--- src/rtl/dst_serializer_pkg.sv ---
// Shared constants for the compressor result serializer: default sizing and FSM state codes.
package dst_serializer_pkg;

    localparam int DEFAULT_NUM_DST = 15;

    // Counter must be able to reach NUM_DST-1.
    function automatic int cnt_width(input int n);
        return (n <= 2) ? 1 : $clog2(n);
    endfunction

    localparam int DEFAULT_CNT_W = cnt_width(DEFAULT_NUM_DST);

    typedef logic [0:0] state_t;
    localparam state_t ST_IDLE  = 1'b0;
    localparam state_t ST_SHIFT = 1'b1;

endpackage

--- src/rtl/dst_serializer_piso.sv ---
// Load/shift register with bit counter; flags the first and last bit of a frame.
module dst_piso
    import dst_serializer_pkg::*;
#(
    parameter int NUM_DST = DEFAULT_NUM_DST,
    parameter int CNT_W   = DEFAULT_CNT_W
) (
    input  logic               clk,
    input  logic               rst,
    input  logic               load,
    input  logic               shift,
    input  logic [NUM_DST-1:0] data,
    output logic               bit0,
    output logic               first,
    output logic               last
);

    localparam logic [CNT_W-1:0] LAST_CNT = CNT_W'(NUM_DST - 1);

    logic [NUM_DST-1:0] shreg;
    logic [CNT_W-1:0]   cnt;

    always_ff @(posedge clk) begin
        if (rst) begin
            cnt <= '0;
        end else if (load) begin
            cnt <= '0;
        end else if (shift) begin
            cnt <= cnt + 1'b1;
        end
    end

    // Data path carries no reset; the owning FSM gates everything it exposes.
    always_ff @(posedge clk) begin
        if (load) begin
            shreg <= data;
        end else if (shift) begin
            shreg <= shreg >> 1;
        end
    end

    assign bit0  = shreg[0];
    assign first = (cnt == '0);
    assign last  = (cnt == LAST_CNT);

endmodule

--- src/rtl/dst_serializer.sv ---
// Captures compressor result bits on a strobe and emits them LSB-first on one framed serial pin.
module dst_serializer
    import dst_serializer_pkg::*;
#(
    parameter int NUM_DST = DEFAULT_NUM_DST,
    parameter int CNT_W   = DEFAULT_CNT_W
) (
    input  logic               clk,
    input  logic               rst,
    input  logic [NUM_DST-1:0] dst,
    input  logic               capture,
    output logic               sout,
    output logic               sout_valid,
    output logic               sout_first,
    output logic               sout_last,
    output logic               busy,
    output logic               overflow
);

    state_t             state, state_n;
    logic [NUM_DST-1:0] pend, pend_n;
    logic               pend_full, pend_full_n;
    logic               ovf, ovf_n;
    logic               busy_r;

    logic               load, shift;
    logic [NUM_DST-1:0] load_data;
    logic               bit0, first, last;

    dst_piso #(
        .NUM_DST(NUM_DST),
        .CNT_W  (CNT_W)
    ) u_piso (
        .clk  (clk),
        .rst  (rst),
        .load (load),
        .shift(shift),
        .data (load_data),
        .bit0 (bit0),
        .first(first),
        .last (last)
    );

    always_comb begin
        state_n     = state;
        pend_n      = pend;
        pend_full_n = pend_full;
        ovf_n       = ovf;
        load        = 1'b0;
        shift       = 1'b0;
        load_data   = dst;
        case (state)
            ST_IDLE: begin
                if (capture) begin
                    load    = 1'b1;
                    state_n = ST_SHIFT;
                end
            end
            default: begin
                if (last) begin
                    // Frame boundary: a buffered frame goes first, a fresh capture refills the buffer.
                    if (pend_full) begin
                        load      = 1'b1;
                        load_data = pend;
                        if (capture) begin
                            pend_n = dst;
                        end else begin
                            pend_full_n = 1'b0;
                        end
                    end else if (capture) begin
                        load = 1'b1;
                    end else begin
                        state_n = ST_IDLE;
                    end
                end else begin
                    shift = 1'b1;
                    if (capture) begin
                        if (pend_full) begin
                            ovf_n = 1'b1;
                        end else begin
                            pend_n      = dst;
                            pend_full_n = 1'b1;
                        end
                    end
                end
            end
        endcase
    end

    always_ff @(posedge clk) begin
        if (rst) begin
            state     <= ST_IDLE;
            pend_full <= 1'b0;
            ovf       <= 1'b0;
            busy_r    <= 1'b0;
        end else begin
            state     <= state_n;
            pend_full <= pend_full_n;
            ovf       <= ovf_n;
            busy_r    <= (state_n == ST_SHIFT) | pend_full_n;
        end
    end

    always_ff @(posedge clk) begin
        pend <= pend_n;
    end

    assign sout_valid = (state == ST_SHIFT);
    assign sout       = sout_valid & bit0;
    assign sout_first = sout_valid & first;
    assign sout_last  = sout_valid & last;
    assign busy       = busy_r;
    assign overflow   = ovf;

endmodule
--- config.mk ---
export PLATFORM = asap7
export DESIGN_NAME = dst_serializer
export DESIGN_NICKNAME = d
export VERILOG_FILES = /design/src/rtl/dst_serializer_pkg.sv /design/src/rtl/dst_serializer_piso.sv /design/src/rtl/dst_serializer.sv
export SDC_FILE = /design/constraint.sdc
export NUM_CORES = 1
export LEC_CHECK = 0
export BUFFER_PORTS_ARGS = -buffer_cell BUFx2_ASAP7_75t_R
export CAP_MARGIN = 20
export CORE_MARGIN = 1.5
export CORE_UTILIZATION = 60
export CORNER = BC
export CTS_BUF_LIST = BUFx8_ASAP7_75t_R
export DETAILED_ROUTE_END_ITERATION = 10
export HOLD_SLACK_MARGIN = 8.0
export PLACE_DENSITY = 0.87
export SYNTH_ARGS = -nofsm -noshare
export SYNTH_HDL_FRONTEND = slang
export SYNTH_SLANG_ARGS = --single-unit
--- constraint.sdc ---
# times in ps, capacitances in fF
create_clock -name clk -period 245 [get_ports clk]
set_clock_uncertainty 5 [all_clocks]
set_input_delay 24.5 -clock clk [delete_from_list [all_inputs] [get_ports clk]]
set_output_delay 24.5 -clock clk [all_outputs]
set_load 1 [all_outputs]
==> results_dict.tcl, run 1 <==
set metrics [dict create \
    status "completed" \
    synth_cells 197 \
    reg2reg_depth 4 \
    hpwl_um 384 \
    synth_largest_area_cell "DFFHQNx1" \
    drt_first_pass_iters 2 \
    cp-startpoint "sout_valid" \
    postSynthAreaPerCell_um2 0.151 \
    ant_nets 0 \
    initial_core_util_pct 62.8 \
    pwr-share-seq_pct 50.1 \
    final_cells 270 \
    area_growth_pct 12.4 \
    r2r-end "pend[0]" \
    die_width_um 10.0 \
    drt-vias-per-instance 7.20 \
    ys_types 30 \
    arrival_ps 208 \
    first_iter_violations 39 \
    cts.sinks 38 \
    syn_nets 215 \
    dieArea_um2 101 \
    postCtsResizedCells 0 \
    finalPower_mw 0.678 \
    cts_tree "done" \
    synth_top_cell_area_share_pct 37.3 \
    rows 25 \
    clock_latency_ps 36 \
    wirelength_um 541 \
    yosys.cell_count.top_type "DFFHQNx1" \
    synth-seq-cells 38 \
    vias 1944 \
    reg2reg_from "sout_valid" \
    worst_slew_pin_slew_ps 112 \
    io_pins 24 \
    cts_root_buf "BUFx8" \
    diodes 0 \
    pre_cts_slack_ps 30.3 \
    synthFlopType "DFFHQNx1" \
    core_area_um2 47.4 \
    drive_gt1_share_pct 38.6 \
    drc 0 \
    finalSetupTns_ps 0 \
    die_h_um 10.0 \
    finalCritPeriodShare_pct 97.1 \
    slew_violations 0 \
    synth_area_um2 29.7 \
    hp-class "in2reg" \
    max_freq_mhz 4200 \
    h-tree-depth 2 \
    ys.warnings.count 1 \
    clockBufferDepth 2 \
    setup_viol 0 \
    grt_pass1_wl_um 897 \
    dp_cells 259 \
    power_frac_comb_pct 16.3 \
    cp-endpoint "sout_first" \
    pwr-share-clk_pct 33.6 \
    cp-start-kind "flop" \
    place_congestion 0.492 \
    io_buffers 23 \
    leakage_nw 17.5 \
    grt_setup_unrepaired "no" \
    critical_path.max_fanout 10 \
    wl_per_cell_um 2.00 \
    endpoint_kind "output pin" \
    p_per_area_mw_per_mm2 20300 \
    reg2reg_slack_ps 35 \
    drv_cap 0 \
    crit_required_ps 216 \
    switching_share_pct 25.6 \
    cts_hold_buf 3 \
    clk_pin_slew_worst_paths_ps 11 \
    slew_headroom_pct 65.0 \
    critical_path_class "reg2out" \
    grtUsageTotal_pct 7.00 \
    numCtsBuffers 5 \
    seq_area_frac_synth_pct 37.3 \
    synthArstFlopShare_pct 0 \
    fin_ws_ps 7.14 \
    power_switching_mw 0.173 \
    cts_setup_buffers 0 \
    finalCriticalPeriod_ps 238 \
    ir_drop_v 0.00476 \
    grt_start_max_net_pins 22 \
    nNetsFinal 237 \
    hold_viol_final 0 \
    grt_pass1_vias 1952 \
    power.internal_mw 0.505 \
    synthTopCellsByCount "38 x DFFHQNx1, 23 x INVx1, 15 x AO211x2, 15 x OAI21x1" \
    gr-total-overflow 0 \
    yosys-top-cells-area "DFFHQNx1 37%, AO211x2 12%, AOI22x1 6.4%, OA22x2 6.4%, OAI21x1 5.9%" \
]
-- through the flow --
step,instance area (µm²),utilization [%],hold WS [ps]
4_1_cts,33.4,70.5,9.82
6_report,33.4,70.5,10.2
3_5_place_dp,31.8,67.1,29.5
3_3_place_gp,31.8,67.1,29.4
5_1_grt,33.4,70.5,9.44
2_1_floorplan,29.7,-,28.0
-- layout by cell type, fill, tap and decap left out, types with 2 or more instances in the layout --
master    count
AND3x1        5
AOI22x1      13
DFFHQNx1     38
OA22x2       13
BUFx8         8
OR2x2         4
OR3x1         6
AND2x2        6
AO22x1       13
OR4x1         3
AO31x2        2
NAND2x1       2
OAI21x1      15
INVx1        23
AO211x2      15
BUFx2        26
OA21x2        2
AO21x1        4
BUFx3         5
AOI21x1       6
NOR2x1        3
-- worst max-delay path: stages (launching register included) --
cell and delay (ps):
DFFHQNx1 61, INVx1 41, BUFx3 25, AND5x1 27
BUFx2 15
-- worst min-delay path by stage --
stage	from	end	slack (ps)	cells after the start
2_1_floorplan	pend[14]	pend[14]	28	1
3_5_place_dp	pend[14]	pend[14]	29	1
3_3_place_gp	pend[14]	pend[14]	29	1
5_1_grt	dst[0]	pend[0]	9	3
4_1_cts	dst[0]	pend[0]	10	3
6_report	dst[0]	pend[0]	10	3
-- cells by family after synthesis --
family,synth area share (%)
buffers and inverters,8.68
and+or+nand+nor,9.56
AOI/OAI and AO/OA,44.0
xor gates and xnor gates,0.539
DFF,37.3
-- flip-flops by register name (all words and copies together), names as in the netlist --
signal        cells
overflow          1
sout_valid        1
pend_full         1
busy              1
pend             15
u_piso.shreg     15
u_piso.cnt        4
-- power groups by stage --
stage                     registers, mW  logic [mW]  clock network (mW)
after floorplan                   0.339      0.0978                   0
after global placement            0.346       0.107                   0
after detailed placement          0.346       0.109                   0
after CTS                         0.340       0.110               0.228
after global routing              0.342       0.116               0.236
final                             0.340       0.111               0.228
-- layout make-up --
type | count | area [µm²]
inverter | 24 | 1.06
clock buffer | 8 | 1.40
timing repair buffer | 31 | 2.33
fill | 231 | 14.0
sequential | 38 | 11.1
tap | 50 | 1.46
multi-input combinational | 119 | 16.1
-- metal layers --
layer	wire, µm	track usage [%]
M2	209	13.9
M3	279	14.9
M4	28	2.27
M5	24	2.73
M6	0	0
M7	0	0
Power figures use the tool's default switching activity.
==> run 2, diff against run 1 <==
- SYNTH_HIERARCHICAL: unset -> 1
- SYNTH_MINIMUM_KEEP_SIZE: unset -> 0
==> run 2 against run 1 <==
Effect of this change: combinational power is 31% higher; total power shrank 4.3%; cell area down 5.7%; largest power group unchanged; clock-buffer cell count shrank 3; synthesized area shrank 8.6%; first-iteration DRC count is 15% higher; global-route usage down 1.4 points; utilization is 2.1 points higher; setup slack improved by 3.3 ps; via count shrank 2.1%; non-clock buffer count rose by 17.
==> results_dict.tcl, run 2 <==
set metrics [dict create \
    critical_path.max_fanout 16 \
    pwr-share-seq_pct 51.4 \
    status "completed" \
    area_growth_pct 16.0 \
    nFillCells 205 \
    finalCriticalPeriod_ps 235 \
    finalCritPeriodShare_pct 95.8 \
    syn_nets 233 \
    fin_ws_ps 10.4 \
    synth_top_cell_area_share_pct 40.8 \
    hpwl_um 299 \
    drv_cap 0 \
    first_iter_violations 45 \
    wirelength_um 424 \
    final_cells 305 \
    die_h_um 9.73 \
    dp_cells 277 \
    wl_per_cell_um 1.39 \
    cts.sinks 38 \
    drive_gt1_share_pct 39.7 \
    h-tree-depth 2 \
    clockBufferDepth 2 \
    gr-total-overflow 0 \
    drc 0 \
    synth_cells 215 \
    place_congestion 0.493 \
    numCtsBuffers 5 \
    io_pins 24 \
    synthTopCellsByCount "38 x DFFHQNx1, 35 x NOR2x1, 30 x AO21x1, 23 x INVx1, 19 x AO21x2" \
    grt_start_max_net_pins 35 \
    cp-start-kind "flop" \
    grt_pass1_vias 1702 \
    postSynthAreaPerCell_um2 0.126 \
    seqCellArea_um2 11.1 \
    clk_pin_slew_worst_paths_ps 12 \
    yosys-top-cells-area "DFFHQNx1 41%, NOR2x1 11%, AO21x1 9.7%, AO21x2 7.1%, OA211x2 6.4%" \
    synth_compound_area_share_pct 26.8 \
    seq_area_frac_synth_pct 40.8 \
    max_freq_mhz 4260 \
    dieArea_um2 94.7 \
    clock_latency_ps 36 \
    io_buffers 23 \
    synthXorXnorAreaFrac_pct 0.644 \
    drt-vias-per-instance 6.24 \
    setup_viol 0 \
    worst_slew_pin_slew_ps 69.8 \
    pre_cts_slack_ps 6.14 \
    cts_tree "done" \
    synth_comb_area_leader "compound AO/OA/AOI/OAI gates" \
    diodes 0 \
    multi_input_area_um2 13.4 \
    top_regs "pend: 15 flops, u_piso/shreg: 15 flops, u_piso/cnt: 4 flops" \
    rows 24 \
    hold_viol_final 0 \
    crit_required_ps 272 \
    finalSetupTns_ps 0 \
    whs_ps 8.28 \
    grtUsageTotal_pct 5.57 \
    vias 1904 \
    die_width_um 9.73 \
    core_area_um2 43.4 \
    arrival_ps 262 \
    ir_drop_v 0.00493 \
    power.internal_mw 0.482 \
    power_frac_comb_pct 22.3 \
    power_switching_mw 0.167 \
    postCtsResizedCells 0 \
    synth_area_um2 27.2 \
    nNetsFinal 275 \
    yosys.cell_count.top_type "DFFHQNx1" \
    yosys.area_share.adder_pct 0 \
    initial_core_util_pct 62.6 \
    synthSimpleGateAreaFrac_pct 21.7 \
    synth-seq-cells 38 \
    drt_first_pass_iters 4 \
    critical_path_class "reg2reg" \
    pwr-share-clk_pct 26.2 \
    grt_setup_unrepaired "no" \
    p_per_area_mw_per_mm2 20600 \
    slew_headroom_pct 78.2 \
    post-route-util_pct 72.6 \
    grt_pass1_wl_um 718 \
    cts_root_buf "BUFx8" \
    slew_violations 0 \
    synth_largest_area_cell "DFFHQNx1" \
    synthArstFlopShare_pct 0 \
    switching_share_pct 25.7 \
    leakage_nw 17.9 \
    hp-class "in2reg" \
    ys_types 24 \
    ys.warnings.count 33 \
    endpoint_kind "flop" \
    synthFlopType "DFFHQNx1" \
    final_common_cell "BUFx2" \
    mostFrequentLayoutCells "41 x BUFx2, 38 x DFFHQNx1, 35 x NOR2x1" \
    ant_nets 0 \
]
[run 2: cell count changes after synthesis, moves of 4 or more]
cell and change:
NOR2x1 +32, OA211x2 +15, AO211x2 -15, NAND2x1 +12, AO22x1 -13, BUFx2 -7, OR3x1 -4, AOI22x1 -13
OAI21x1 -14, OA22x2 -13, AO21x1 +26, AO21x2 +19
[run 2: worst max-delay path, stage by stage, from the launching register on]
cell      delay (ps)
DFFHQNx1          47
NOR2x1            14
AND3x1            38
NOR2x1            18
AOI21x1           26
INVx2             25
OA211x2           37
AO21x2            18
[run 2: cell type report]
cell class,instances,share of cell area [%]
repair buffers,48,11.4
clock buffers,5,2.78
flip-flops and latches,38,35.2
inverters,25,3.56
clock inverters,2,0.278
well taps,48,4.44
multi-input cells,139,42.4
[run 2: repair_timing]
action,CTS,global route
hold buffers,18,0
hold endpoints to repair,19,0
setup endpoints to repair,0,12
setup buffers,0,3
[run 2: kinds of logic after synthesis]
logic type	count (synthesis)
compound gates	73
xor+xnor	1
buf+inv	38
flops	38
simple gates	65
[run 2: final timing paths]
kind / startpoint / end / slack (ps) / cells past startpoint
worst max-delay path: u_piso/cnt[2] / u_piso/shreg[9] / 10 / 7
worst min-delay path: capture / sout_valid / 8 / 3
worst max register to register: u_piso/cnt[2] / u_piso/shreg[9] / 10 / 7
worst min register to register: overflow / overflow / 31 / 1
[run 2: through the flow]
step	area, µm²	power [mW]
4_1_cts	31.3	0.647
3_5_place_dp	29.0	0.475
3_3_place_gp	29.0	0.473
6_report	31.5	0.649
5_1_grt	31.5	0.663
2_1_floorplan	27.2	0.462
[run 2: power groups by stage]
stage | Combinational [mW] | Sequential (mW) | Clock (mW)
finish | 0.145 | 0.334 | 0.170
global route | 0.151 | 0.336 | 0.176
CTS | 0.142 | 0.334 | 0.171
detailed placement | 0.135 | 0.340 | 0
global placement | 0.134 | 0.339 | 0
floorplan | 0.125 | 0.337 | 0
[run 2: per-layer routing]
layer / vias up / track usage [%] / wire, µm
M1: 792 / - / -
M6: 0 / 0 / 0
M3: 94 / 10.2 / 199
M2: 1001 / 12.6 / 172
M5: 0 / 2.21 / 15
M7: - / 0 / 0
M4: 17 / 2.10 / 36
==> run 3, diff against run 2 <==
- REMOVE_ABC_BUFFERS: unset -> 1
==> run 3 against run 2 <==
Effect of this change: total power barely moved; largest power group unchanged; cell count down 0.66%; combinational power down 3%; first-iteration DRC count shrank 44%; sequential power about the same; utilization shrank 0.20 points; largest cell class unchanged; clock-buffer cell count unchanged; cell area down 0.28%; routed wire length fell by 7.3%; setup slack improved by 1.8 ps; sequential cell count stayed put.
==> results_dict.tcl, run 3 (synthesis results as in run 2) <==
set metrics [dict create \
    finalCriticalPeriod_ps 233 \
    drt-vias-per-instance 5.86 \
    die_width_um 9.73 \
    place_area_um2 29.1 \
    reg2reg_slack_ps 12 \
    endpoint_kind "flop" \
    r2r-end "u_piso/shreg[9]" \
    diodes 0 \
    grt_start_max_net_pins 31 \
    fin_ws_ps 12.2 \
    cp-start-kind "flop" \
    h-tree-depth 2 \
    ant_nets 0 \
    final_cells 303 \
    finalCritPeriodShare_pct 95.0 \
    whs_ps 9.34 \
    clock_latency_ps 36 \
    pre_cts_slack_ps 10.5 \
    final_common_cell "BUFx2" \
    postCtsResizedCells 0 \
    arrival_ps 261 \
    cts.sinks 38 \
    worstHoldStart "capture" \
    rows 24 \
    io_pins 24 \
    clockBufferDepth 2 \
    hp-class "in2reg" \
    grt_pass1_vias 1613 \
    p_per_area_mw_per_mm2 20600 \
    die_h_um 9.73 \
    status "completed" \
    vias 1777 \
    wl_m2_um 164 \
    setup_viol 0 \
    route.m4.wl_um 27 \
    area_growth_pct 15.7 \
    critical_path_class "reg2reg" \
    drc 0 \
    wirelength_um 393 \
    cpLargestDelayFamily "compound AO/OA/AOI/OAI gates" \
    cts_setup_buffers 0 \
    crit_required_ps 273 \
    crit_path_frequent_cell "NOR2x1" \
    hold_end "sout_valid" \
    wl_per_cell_um 1.30 \
    grt_pass1_wl_um 658 \
    dieArea_um2 94.7 \
    max_freq_mhz 4300 \
    cpMaxStageDelayCell "DFFHQNx1" \
    nFillCells 239 \
    numCtsBuffers 5 \
    ir_drop_v 0.00386 \
    drv_cap 0 \
    nNetsFinal 273 \
    leakage_nw 17.9 \
    slew_headroom_pct 78.2 \
    grtUsageTotal_pct 5.24 \
    reg2reg_from "u_piso/cnt[1]" \
    clk_pin_slew_worst_paths_ps 11 \
    drive_gt1_share_pct 40.0 \
    finalPower_mw 0.648 \
    reg2reg_depth 7 \
    cts_root_buf "BUFx8" \
    worst_slew_pin_slew_ps 69.7 \
    first_iter_violations 25 \
    critPathMaxStageDelay_ps 47 \
    dp_cells 278 \
    wl_m3_um 183 \
    place_congestion 0.516 \
    io_buffers 23 \
    gr-total-overflow 0 \
    top_regs "pend: 15 flops, u_piso/shreg: 15 flops, u_piso/cnt: 4 flops" \
    mostFrequentLayoutCells "41 x BUFx2, 38 x DFFHQNx1, 35 x NOR2x1" \
    post-route-util_pct 72.4 \
    initial_core_util_pct 62.6 \
    hold_viol_final 0 \
    slew_violations 0 \
    path_buf_inv 1 \
    drt_first_pass_iters 3 \
    grt_setup_unrepaired "no" \
    hold_depth 3 \
    cts_tree "done" \
    stdcell_area_um2 31.4 \
    finalSetupTns_ps 0 \
    core_area_um2 43.4 \
    critical_path.max_fanout 16 \
    hpwl_um 278 \
    cp_cell_sequence "NOR2x1, AND3x1, NOR2x1, AOI21x1, INVx2, OA211x2, AO21x2" \
]
## run 3: cell types whose count changed in the layout (fill, tap and decap cells not counted), sizes merged
cell,change
BUF,-2
## run 3: worst register-to-register path: stages, from the launching register on
cell	delay [ps]
DFFHQNx1	47
NOR2x1	14
AND3x1	38
NOR2x1	22
AOI21x1	27
INVx2	24
OA211x2	36
AO21x2	18
## run 3: how the worst max path moves through the flow
stage                              from              end  slack, ps  depth (start not counted)
after floorplan           u_piso/cnt[1]  u_piso/shreg[8]        -97                          7
after global placement    u_piso/cnt[1]  u_piso/shreg[8]         16                          7
after detailed placement  u_piso/cnt[1]  u_piso/shreg[9]         10                          7
after CTS                 u_piso/cnt[1]  u_piso/shreg[9]         13                          7
after global routing      u_piso/cnt[2]  u_piso/shreg[9]          3                          7
final                     u_piso/cnt[1]  u_piso/shreg[9]         12                          7
## run 3: final cells by class
cell class,count,area [µm²],share of cell area (%)
clock buffer,5,0.875,2.78
clock inverter,2,0.117,0.371
inverter,25,1.12,3.57
multi-input combinational,139,13.4,42.5
sequential,38,11.1,35.3
tap,48,1.40,4.45
timing repair buffer,46,3.48,11.1
## run 3: per-layer routing
metal | part of all wire, % | GRT usage [%]
M3 | 47 | 9.68
M4 | 6.9 | 2.35
M2 | 42 | 11.1
M5 | 4.6 | 2.56
M6 | 0 | 0
M7 | 0 | 0
## run 3: report_power, final
part           internal, mW  switching (mW)
Sequential            0.299          0.0348
Clock                0.0950          0.0783
Combinational        0.0870          0.0542
Total                 0.481           0.167
## run 3: what timing repair did
item / CTS / global route
hold endpoints to repair: 19 / 0
hold buffers: 18 / 0
setup endpoints to repair: 0 / 0
